**src/rtl/serial_cmd_rx.sv**
```systemverilog
// rtl/serial_cmd_rx.sv - 8N1 UART receiver with checksummed command-frame parser and config registers
module serial_cmd_rx #(
    parameter int CLK_FREQ     = 50_000_000,
    parameter int BAUD         = 115200,
    parameter int BIT_CNT      = CLK_FREQ / BAUD,
    parameter int HALF_CNT     = BIT_CNT / 2,
    parameter int TIMEOUT_CLKS = 500_000
) (
    input  logic        clk,
    input  logic        rst_n,
    input  logic        rs232_rx,
    output logic [25:0] time_set,
    output logic [8:0]  resolution,
    output logic        enable,
    output logic        serialsend_flag,
    output logic [7:0]  rx_byte,
    output logic        rx_byte_valid,
    output logic        cmd_valid,
    output logic        cmd_err
);
    localparam int CW = $clog2(BIT_CNT + 1);
    localparam int TW = $clog2(TIMEOUT_CLKS + 1);

    typedef enum logic [2:0] {R_IDLE, R_START, R_DATA, R_STOP, R_WAITHI} rx_state_t;
    typedef enum logic [2:0] {P_H0, P_H1, P_CMD, P_DATA, P_CHK} p_state_t;

    logic            sync1_q, rx_s_q;
    rx_state_t       rstate_q, rstate_d;
    logic [CW-1:0]   bcnt_q, bcnt_d;
    logic [2:0]      bidx_q, bidx_d;
    logic [7:0]      shift_q, shift_d;
    logic [7:0]      rx_byte_q, rx_byte_d;
    logic            rx_valid_q, rx_valid_d;
    logic            ferr_q, ferr_d;

    p_state_t        pstate_q, pstate_d;
    logic [7:0]      cmd_q, cmd_d;
    logic [7:0]      sum_q, sum_d;
    logic [31:0]     data_q, data_d;
    logic [1:0]      didx_q, didx_d;
    logic [TW-1:0]   tcnt_q, tcnt_d;
    logic [25:0]     time_set_q, time_set_d;
    logic [8:0]      resolution_q, resolution_d;
    logic            enable_q, enable_d;
    logic            ssf_q, ssf_d;
    logic            cmd_valid_q, cmd_valid_d;
    logic            cmd_err_q, cmd_err_d;
    logic            legal;
    logic            timeout;

    // Bit counter free-runs in every state; each state decides when to clear it.
    always_comb begin
        rstate_d   = rstate_q;
        bcnt_d     = bcnt_q + 1'b1;
        bidx_d     = bidx_q;
        shift_d    = shift_q;
        rx_byte_d  = rx_byte_q;
        rx_valid_d = 1'b0;
        ferr_d     = 1'b0;
        case (rstate_q)
            R_IDLE: begin
                bcnt_d = '0;
                if (!rx_s_q) rstate_d = R_START;
            end
            R_START: begin
                if (bcnt_q == CW'(HALF_CNT - 1)) begin
                    bcnt_d   = '0;
                    bidx_d   = '0;
                    rstate_d = rx_s_q ? R_IDLE : R_DATA;
                end
            end
            R_DATA: begin
                if (bcnt_q == CW'(BIT_CNT - 1)) begin
                    bcnt_d  = '0;
                    shift_d = {rx_s_q, shift_q[7:1]};
                    bidx_d  = bidx_q + 1'b1;
                    if (bidx_q == 3'd7) rstate_d = R_STOP;
                end
            end
            R_STOP: begin
                if (bcnt_q == CW'(BIT_CNT - 1)) begin
                    bcnt_d = '0;
                    if (rx_s_q) begin
                        rx_byte_d  = shift_q;
                        rx_valid_d = 1'b1;
                        rstate_d   = R_IDLE;
                    end else begin
                        ferr_d   = 1'b1;
                        rstate_d = R_WAITHI;
                    end
                end
            end
            R_WAITHI: begin
                bcnt_d = '0;
                if (rx_s_q) rstate_d = R_IDLE;
            end
            default: rstate_d = R_IDLE;
        endcase
    end

    always_comb begin
        case (cmd_q)
            8'h01:   legal = (data_q[31:26] == '0) && (data_q[25:0] != '0);
            8'h02:   legal = (data_q[31:9] == '0) && (data_q[8:0] != '0);
            8'h03,
            8'h04:   legal = (data_q[31:1] == '0);
            default: legal = 1'b0;
        endcase
    end

    always_comb begin
        pstate_d     = pstate_q;
        cmd_d        = cmd_q;
        sum_d        = sum_q;
        data_d       = data_q;
        didx_d       = didx_q;
        time_set_d   = time_set_q;
        resolution_d = resolution_q;
        enable_d     = enable_q;
        ssf_d        = ssf_q;
        cmd_valid_d  = 1'b0;
        cmd_err_d    = 1'b0;
        timeout      = (pstate_q != P_H0) && !rx_valid_q && (tcnt_q == TW'(TIMEOUT_CLKS - 1));
        tcnt_d       = (pstate_q == P_H0 || rx_valid_q) ? '0 : tcnt_q + 1'b1;

        // A coincident framing error and timeout share a single abort.
        if (pstate_q != P_H0 && (ferr_q || timeout)) begin
            cmd_err_d = 1'b1;
            pstate_d  = P_H0;
            tcnt_d    = '0;
        end else if (rx_valid_q) begin
            case (pstate_q)
                P_H0: if (rx_byte_q == 8'hAA) pstate_d = P_H1;
                P_H1: begin
                    if (rx_byte_q == 8'h55)      pstate_d = P_CMD;
                    else if (rx_byte_q != 8'hAA) pstate_d = P_H0;
                end
                P_CMD: begin
                    cmd_d    = rx_byte_q;
                    sum_d    = rx_byte_q;
                    didx_d   = '0;
                    pstate_d = P_DATA;
                end
                P_DATA: begin
                    data_d = {data_q[23:0], rx_byte_q};
                    sum_d  = sum_q + rx_byte_q;
                    didx_d = didx_q + 1'b1;
                    if (didx_q == 2'd3) pstate_d = P_CHK;
                end
                P_CHK: begin
                    pstate_d = P_H0;
                    if (rx_byte_q == sum_q && legal) begin
                        cmd_valid_d = 1'b1;
                        case (cmd_q)
                            8'h01:   time_set_d   = data_q[25:0];
                            8'h02:   resolution_d = data_q[8:0];
                            8'h03:   enable_d     = data_q[0];
                            default: ssf_d        = data_q[0];
                        endcase
                    end else begin
                        cmd_err_d = 1'b1;
                    end
                end
                default: pstate_d = P_H0;
            endcase
        end
    end

    always_ff @(posedge clk or negedge rst_n) begin
        if (!rst_n) begin
            sync1_q      <= 1'b1;
            rx_s_q       <= 1'b1;
            rstate_q     <= R_IDLE;
            bcnt_q       <= '0;
            bidx_q       <= '0;
            shift_q      <= '0;
            rx_byte_q    <= '0;
            rx_valid_q   <= 1'b0;
            ferr_q       <= 1'b0;
            pstate_q     <= P_H0;
            cmd_q        <= '0;
            sum_q        <= '0;
            data_q       <= '0;
            didx_q       <= '0;
            tcnt_q       <= '0;
            time_set_q   <= 26'd22000;
            resolution_q <= 9'd10;
            enable_q     <= 1'b1;
            ssf_q        <= 1'b1;
            cmd_valid_q  <= 1'b0;
            cmd_err_q    <= 1'b0;
        end else begin
            sync1_q      <= rs232_rx;
            rx_s_q       <= sync1_q;
            rstate_q     <= rstate_d;
            bcnt_q       <= bcnt_d;
            bidx_q       <= bidx_d;
            shift_q      <= shift_d;
            rx_byte_q    <= rx_byte_d;
            rx_valid_q   <= rx_valid_d;
            ferr_q       <= ferr_d;
            pstate_q     <= pstate_d;
            cmd_q        <= cmd_d;
            sum_q        <= sum_d;
            data_q       <= data_d;
            didx_q       <= didx_d;
            tcnt_q       <= tcnt_d;
            time_set_q   <= time_set_d;
            resolution_q <= resolution_d;
            enable_q     <= enable_d;
            ssf_q        <= ssf_d;
            cmd_valid_q  <= cmd_valid_d;
            cmd_err_q    <= cmd_err_d;
        end
    end

    assign time_set        = time_set_q;
    assign resolution      = resolution_q;
    assign enable          = enable_q;
    assign serialsend_flag = ssf_q;
    assign rx_byte         = rx_byte_q;
    assign rx_byte_valid   = rx_valid_q;
    assign cmd_valid       = cmd_valid_q;
    assign cmd_err         = cmd_err_q;
endmodule
```
**config.mk**
```make
export PLATFORM = asap7
export DESIGN_NAME = serial_cmd_rx
export DESIGN_NICKNAME = d
export VERILOG_FILES = /design/src/rtl/serial_cmd_rx.sv
export SDC_FILE = /design/constraint.sdc
export NUM_CORES = 1
export LEC_CHECK = 0
export BUFFER_PORTS_ARGS = -buffer_cell BUFx2_ASAP7_75t_R
export CAP_MARGIN = 10
export CORE_ASPECT_RATIO = 1.1
export CORE_UTILIZATION = 40
export CORNER = BC
export CTS_CLUSTER_DIAMETER = 20
export DETAILED_ROUTE_END_ITERATION = 8
export PLACE_DENSITY = 0.67
export SLEW_MARGIN = 10
export SYNTH_ARGS = -nofsm -noshare
export SYNTH_HDL_FRONTEND = slang
export SYNTH_SLANG_ARGS = --single-unit
```
**constraint.sdc**
```tcl
# times in ps, capacitances in fF
create_clock -name clk -period 280 [get_ports clk]
set_clock_uncertainty 20 [all_clocks]
set_input_delay 14 -clock clk [delete_from_list [all_inputs] [get_ports clk]]
set_output_delay 14 -clock clk [all_outputs]
set_load 0.5 [all_outputs]
```
# Word-level counts from Yosys, hierarchy flattened
# Cells that the tools add are included.
# totals
register_bits	146
input_bits	3
out_inout_bits	48
word_cells	135
# op_classes
n_addsub	5
eq_ne	30
mux	41
bitwise_logic	2
n_reduce_logical	36
# ops
cell	count
$mux W3	15
$mux W19	2
$logic_not A31 Y1	1
$pmux W9 S3	1
$reduce_bool A26 Y1	1
$logic_not A23 Y1	1
$reduce_and A5 Y1	4
$add A19 B1 Y19 const B	1
$eq A19 B19 Y1 const B	1
$mux W9	2
$eq A8 B2 Y1 const B	2
$pmux W8 S2	1
$pmux W3 S5	1
$reduce_and A3 Y1	5
$mux W1	14
$eq A3 B2 Y1 const B	4
$ne A2 B2 Y1 const B	6
$pmux W3 S4	1
$add A9 B1 Y9 const B	1
$eq A3 B3 Y1 const B	3
$eq A9 B8 Y1 const B	1
$eq A9 B9 Y1 const B	1
$reduce_bool A9 Y1	1
$add A8 B8 Y8	1
30 further kinds	43

# Longest topological paths before layout
# Gate-level depths: netlist (run 1).
# depth
ltp_word	8
mapped_depth	13
depth_no_buf	12

# Least setup slack after synthesis (run 1)
# No wires, ideal clock.
# synth_timing
kind	register to register
start	register rx_byte_q[0] (netlist: rx_byte[0])
end	register sum_q[6]
setup_time_ps	14.7
arrival_ps	261.2
required_time_ps	245.3
path_slack_ps	-16.0
path_stages_with_launch	14
path_buffers	1
synth_period_minus_slack_ps	296.0
cell_sequence	DFFASRHQNx1 -> BUFx3 -> NOR2x1 -> FAx1 -> INVx1 -> FAx1 -> INVx1 -> FAx1 -> MAJx2 -> MAJx2 -> OR3x1 -> AO21x1 -> OAI21x1 -> AO21x1
# synth_via
elab_chain_cells	2
# synth_rtl
element	line_no	rtl
from (decl)	32	logic [7:0] rx_byte_q, rx_byte_d;
from (signal assigned)	199	rx_byte_q <= rx_byte_d;
$add A8 B8 Y8	146	sum_d = sum_q + rx_byte_q;
$pmux W8 S2	132	case (pstate_q)
to (signal assigned)	204	sum_q <= sum_d;
to (decl)	38	logic [7:0] sum_q, sum_d;
# No other way between the ends.
# A chain may end at the register's enable or synchronous reset.

# Worst setup path after layout (run 1)
# Same ends and word-level chain as after synthesis.

==> out/qor.csv, run 1 <==
metric;value;unit
sequential share of the synthesized area;50.2;%
fin crit period;285;ps
Rel. slew slack;70.3;%
Antenna diodes;0;
Worst-Skew Late Latency;63;ps
routed wl M3;1060;µm
first-pass GRT wire length;3440;µm
synthesis-stage register bit count;146;
DIE WIDTH;17.8;µm
slowest stage delay, CP;45;ps
WL M2;823;µm
Post-Syn Area;110;µm²
Setup CP Type;flip-flop to flip-flop;
YS warnings;1;
per-cell routed wire length;1.84;µm
clk buf depth;2;
Area growth syn-to-layout;20.0;%
sequential power share;34.9;%
TritonCTS buffer count;17;
leakage power;73.5;nW
Clock Tree Root;BUFx4;
WL final;2090;µm
syn_area_per_cell;0.146;µm²
share of layout cells above drive strength 1;31.0;%
area of the multi-input gates;46.8;µm²
vias per cell;6.74;
HPWL Detailed;1540;µm
detailed-routed wire length on M4;165;µm
Synth cell types;39;
power per standard cell area;9320;nW/µm²
Congestion Overflow GR;0;
delay-heaviest family, CP;adder cells;
GPL Wtd Cong;0.545;
Setup Viol. Count Final;1;
DRC;0;
Die Ht;19.4;µm
# rows;64;
final hold vios;0;
Logic pwr share;3.4;%
post-CTS sizing;0;
Max VDD drop;4.28;mV
die area;346;µm²
TritonCTS clock tree;done;
final instance area;132;µm²
GRT Overall Usage;7.51;%
Worst setup SP type;flip-flop;
failing checks;setup timing;
Final nets;1001;
Max Clk Rate;3510;MHz
Post-synth ARST share;100;%
CP Max Fanout;4;
critical path data arrival time;312;ps
HP Class;flip-flop to flip-flop;
Syn Inst Count;754;
critical path endpoint category;flip-flop;
H-tree Lvls;4;
Final Util;48.6;%
via count;7655;
Top FF cell, synth;DFFASRHQNx1;
Final Cycle Share;102;%
Worst-path clk slew;12;ps
Cell Chain, Critical Path;NOR2x1 > FAx1 > INVx1 > FAx1 > INVx1 > FAx1 > MAJx2 > MAJx2 > OR3x1 > AO21x1 > OAI21x1 > AO21x1;
CP max-delay cell;DFFASRHQNx1;
maxcap violations;0;
top layer used by detailed routing;M5;
placed cell area;126;µm²
worst setup margin;-4.85;ps
io pins;51;
Core ar.;272;µm²
Clock Power Share;61.7;%
Initial Utilization;40.5;%
Buffers & Inverters on Critical Path;2;
largest net degree at the start of global routing;42;
Iteration-0 DRC Markers;171;
vias in the first global route;6913;
FILL cells;1430;
drt pass-1 iters;4;
P_sw;0.382;mW
outcome;finished with violations;
Most Frequent Cell on Critical Path;FAx1;
Int Pwr;0.853;mW
remaining antenna violation count;0;
clock sink total;146;
critical path required time;307;ps
RSZ-0062 raised after global routing;true;
final slew viol count;0;
input/output buffers;50;
Slew @ Worst Pin;95.0;ps
Reg area;55.3;µm²
sw frac;31.0;%
-- worst paths after layout --
check | slack (ps) | end | from | cells after the start
min in group asynchronous | 12 | time_set[13] | rst_n | 7
hold / removal | 12 | rx_s_q | sync1_q | 1
setup / recovery | -5 | sum_q[6] | rx_byte[0] | 12
hold reg to reg | 12 | rx_s_q | sync1_q | 1
setup reg to reg | -5 | sum_q[6] | rx_byte[0] | 12
max in group asynchronous | 140 | sum_q[1] | rst_n | 8
-- sequential cells by signal (all words and copies together), names as in the netlist, 2 cells and up --
name and flops:
didx_q 2, cmd_q 8, sum_q 8, resolution 9, pstate_q 3, data_q 32, shift_q 8, tcnt_q 19
rstate_q 3, bidx_q 3, bcnt_q 9, rx_byte 8, time_set 26
-- kinds of logic after synthesis --
logic type                 Yosys count  share of synthesized area (%)
AOI/OAI and AO/OA                  171                           16.7
other                                1                         0.0396
buffers and inverters              154                           7.43
xor gates and xnor gates            15                           2.18
DFF                                146                           50.2
adders and majority gates            9                           1.27
and+or+nand+nor                    258                           22.2
-- placed cells by master, fill, tap and decap left out, types with 2 or more instances in the layout --
cell / count
CKINVDCx5p33: 2
AND5x2: 2
AND4x1: 25
AOI211x1: 2
INVx3: 3
OAI22x1: 3
INVx1: 111
OR5x1: 4
BUFx6f: 6
OAI21x1: 14
OA22x2: 2
NAND2x1: 48
AND5x1: 6
NOR2x1: 7
XOR2x2: 3
AND3x1: 50
OR2x2: 8
XNOR2x2: 12
OR3x1: 44
FAx1: 3
AND2x2: 23
BUFx2: 63
AOI21x1: 22
INVx4: 4
DFFASRHQNx1: 146
TIEHIx1: 146
AO21x1: 25
BUFx10: 16
BUFx12: 2
BUFx3: 50
OA21x2: 89
OA211x2: 10
INVx5: 4
MAJx2: 6
OR4x1: 37
-- synthesized netlist by cell type, types with 2 or more instances --
cell | number | share of area (%)
DFFASRHQNx1 | 146 | 50
BUFx2 | 33 | 2.2
OR2x2 | 8 | 0.63
NOR2x1 | 7 | 0.55
OR4x1 | 37 | 3.4
OA211x2 | 10 | 1.1
OR5x1 | 4 | 0.42
AND3x1 | 50 | 4.0
INVx1 | 111 | 4.4
OAI21x1 | 14 | 1.5
AO21x1 | 25 | 2.0
FAx1 | 3 | 0.55
BUFx3 | 7 | 0.55
AOI21x1 | 22 | 2.3
AND5x1 | 6 | 0.63
OR3x1 | 44 | 3.5
XOR2x2 | 3 | 0.44
NAND2x1 | 48 | 3.8
AND5x2 | 2 | 0.53
AND4x1 | 25 | 2.3
XNOR2x2 | 12 | 1.7
OA21x2 | 89 | 8.2
AOI211x1 | 2 | 0.32
MAJx2 | 6 | 0.71
OA22x2 | 2 | 0.26
AND2x2 | 23 | 1.8
OAI22x1 | 3 | 0.40
-- layout make-up --
cell class / instances / area share, %
Tap cell: 128 / 2.82
Tie cell: 146 / 4.82
Clock buffer: 19 / 2.90
Sequential cell: 146 / 41.8
Timing Repair Buffer: 119 / 7.43
Clock inverter: 13 / 1.22
Multi-Input combinational cell: 453 / 35.3
Inverter: 112 / 3.71
-- power by group through the flow --
stage               clock network (mW)  logic, mW  registers, mW
finish                           0.762     0.0419          0.431
detailed placement                   0     0.0373          0.442
global placement                     0     0.0371          0.442
floorplan                            0     0.0180          0.442
global route                     0.796     0.0459          0.431
CTS                              0.773     0.0416          0.432
-- repair_timing --
action,CTS,global route
pin swaps,0,1
hold endpoints to repair,147,0
hold buffers,14,0
setup buffers,0,4
setup endpoints to repair,1,21
-- metal layers --
layer / vias up / GRT usage (%)
M2: 4325 / 18.2
M7: - / 0
M3: 381 / 14.8
M4: 45 / 1.92
M1: 2904 / -
M5: 0 / 1.87
M6: 0 / 0
-- through the flow --
step / TNS, ps / total power, mW / std cells / worst slack (ps) / hold WS [ps]
6_report: -4.85 / 1.23 / 1136 / -4.85 / 12.1
5_1_grt: -14.6 / 1.27 / 1136 / -11.6 / 10.9
4_1_cts: -6.42 / 1.25 / 1132 / -6.42 / 8.51
3_5_place_dp: -0.533 / 0.479 / 1086 / -0.533 / -4.89
3_3_place_gp: 0 / 0.479 / 1086 / 2.29 / -4.92
2_1_floorplan: -16.0 / 0.460 / 899 / -16.0 / -31.8
Note: power is estimated with default switching activity, not from simulation.
==> run 2: changes to the inputs <==
--- a/config.mk
+++ b/config.mk
@@ -5,6 +5,7 @@
 export SDC_FILE = /design/constraint.sdc
 export NUM_CORES = 1
 export LEC_CHECK = 0
+export ABC_CLOCK_PERIOD_IN_PS = 280
 export BUFFER_PORTS_ARGS = -buffer_cell BUFx2_ASAP7_75t_R
 export CAP_MARGIN = 10
 export CORE_ASPECT_RATIO = 1.1
@@ -13,6 +14,7 @@
 export CTS_CLUSTER_DIAMETER = 20
 export DETAILED_ROUTE_END_ITERATION = 8
 export PLACE_DENSITY = 0.67
+export RECOVER_POWER = 50
 export SLEW_MARGIN = 10
 export SYNTH_ARGS = -nofsm -noshare
 export SYNTH_HDL_FRONTEND = slang
==> run 2 against run 1 <==
Effect of this change:
- the run still ends with setup timing unresolved
- combinational power is 3% lower
- non-clock buffer count unchanged
- hold slack got worse by 0.14 ps
- final area decreased by 0.11%
- utilization down 0.054 points
- sequential share of layout area about the same
- sequential cell count stayed put
- maximum frequency down 0.15%
- critical path depth stayed put
==> out/qor.csv, run 2 (synthesis gave the netlist of run 1 again) <==
metric;value;unit;change
HPWL Detailed;1540;µm;unchanged
Worst-Skew Late Latency;63;ps;about the same
Inst Count DP;1086;;unchanged
Congestion Overflow GR;0;;unchanged
# rows;64;;unchanged
Max VDD drop;4.28;mV;+0.16%
TritonCTS clock tree;done;;
worst setup margin;-5.27;ps;-0.422 ps
fin crit period;285;ps;+0.422 ps
Setup CP Type;flip-flop to flip-flop;;
clk buf depth;2;;unchanged
Antenna diodes;0;;unchanged
DRC;0;;unchanged
R2R Setup Slk;-5;ps;about the same
WL final;2090;µm;-0.14%
failing checks;setup timing;;
first-pass GRT wire length;3440;µm;unchanged
via count;7632;;-0.30%
vias per cell;6.72;;-0.30%
max reg flops;32;;unchanged
Rel. slew slack;55.1;%;-15 points
remaining antenna violation count;0;;unchanged
io pins;51;;unchanged
per-cell routed wire length;1.84;µm;-0.14%
TritonCTS buffer count;17;;unchanged
DIE WIDTH;17.8;µm;unchanged
Slew @ Worst Pin;144;ps;+48.8 ps
share of layout cells above drive strength 1;31.0;%;unchanged
worst r2r dst;sum_q[6];;
Final nets;1001;;unchanged
RSZ-0062 raised after global routing;true;;
maxcap violations;0;;unchanged
critical path endpoint category;flip-flop;;
leakage power;73.3;nW;-0.27%
Final Cycle Share;102;%;+0.15 points
HP Class;input port to asynchronous set/reset pin;;
die area;346;µm²;unchanged
Worst-path clk slew;13;ps;about the same
register bank with the most flops;data_q;;
GRT Overall Usage;7.51;%;unchanged
drt pass-1 iters;4;;unchanged
Worst Reg2Reg Path Length in Cells;12;;unchanged
Worst setup SP type;flip-flop;;
commonest cells after routing, fill and taps aside;DFFASRHQNx1 (146), TIEHIx1 (146), INVx1 (111);;
power per standard cell area;9330;nW/µm²;about the same
critical path data arrival time;312;ps;about the same
FILL cells;1436;;+0.42%
GPL Wtd Cong;0.545;;unchanged
post-CTS sizing;0;;unchanged
outcome;finished with violations;;
Iteration-0 DRC Markers;153;;-11%
Setup Viol. Count Final;1;;unchanged
Max Clk Rate;3510;MHz;-0.15%
H-tree Lvls;4;;unchanged
CP Max Fanout;4;;unchanged
Core ar.;272;µm²;unchanged
input/output buffers;50;;unchanged
final hold vios;0;;unchanged
final slew viol count;0;;unchanged
clock sink total;146;;unchanged
Area growth syn-to-layout;19.9;%;
largest net degree at the start of global routing;42;;unchanged
Finished Layout Cells;1136;;unchanged
vias in the first global route;6913;;unchanged
critical path required time;307;ps;about the same
total power;1.23;mW;about the same
Initial Utilization;40.5;%;unchanged
Die Ht;19.4;µm;unchanged
Clock Tree Root;BUFx4;;
r2r startpoint;rx_byte[0];;
-- run 2: layer usage --
| metal | vias up | GRT usage [%] | wire, µm |
|---|---|---|---|
| M7 | - | 0 | 0 |
| M6 | 0 | 0 | 0 |
| M5 | 0 | 1.87 | 42 |
| M4 | 48 | 1.92 | 164 |
| M3 | 364 | 14.8 | 1060 |
| M2 | 4316 | 18.2 | 827 |
| M1 | 2904 | - | - |
-- run 2: worst max-delay path, stage by stage (launching register included) --
cell and delay (ps):
DFFASRHQNx1 45, NOR2x1 16, FAx1 16, INVx1 13
FAx1 18, INVx1 14, FAx1 20, MAJx2 25
MAJx2 24, OR3x1 21, AO21x1 18, OAI21x1 6
AO21x1 14
-- run 2: worst max-delay path by stage --
stage	start	to	slack, ps	cells after the start
2_1_floorplan	rx_byte[0]	sum_q[6]	-16	13
3_3_place_gp	sum_q[1]	sum_q[6]	2	12
3_5_place_dp	rx_byte[0]	sum_q[6]	-0.5	12
4_1_cts	rx_byte[0]	sum_q[6]	-6	12
5_1_grt	rx_byte[0]	sum_q[6]	-12	12
6_report	rx_byte[0]	sum_q[6]	-5	12
-- run 2: layout make-up --
type | instances | area [µm²] | share of cell area [%]
Sequential cell | 146 | 55.3 | 41.8
Clock buffer | 19 | 3.83 | 2.90
Tap cell | 128 | 3.73 | 2.82
Timing Repair Buffer | 119 | 9.70 | 7.33
Multi-Input combinational cell | 453 | 46.8 | 35.3
Clock inverter | 13 | 1.62 | 1.22
Tie cell | 146 | 6.39 | 4.83
Inverter | 112 | 4.91 | 3.71
-- run 2: what timing repair did --
action / in CTS / in global routing
pin swaps: 0 / 1
endpoints found under the hold margin: 147 / 0
endpoints found under the setup margin: 1 / 21
hold buffers: 14 / 0
setup buffers: 0 / 4
-- run 2: power by group --
part	internal (mW)	switching (mW)	leakage, nW
combinational	0.00528	0.0354	54.1
clock	0.415	0.347	4.59
sequential	0.431	0.000487	14.6
-- run 2: metrics by stage --
step	hold WS, ps	setup TNS (ps)	area (µm²)	worst slack [ps]	utilization, %
after global placement	-4.92	0	126	2.29	46.1
after CTS	8.51	-6.42	132	-6.42	48.5
after floorplan	-31.8	-16.0	117	-16.0	-
after detailed placement	-4.89	-0.533	126	-0.533	46.1
after global routing	10.9	-14.6	132	-11.6	48.5
final	11.9	-5.27	132	-5.27	48.5
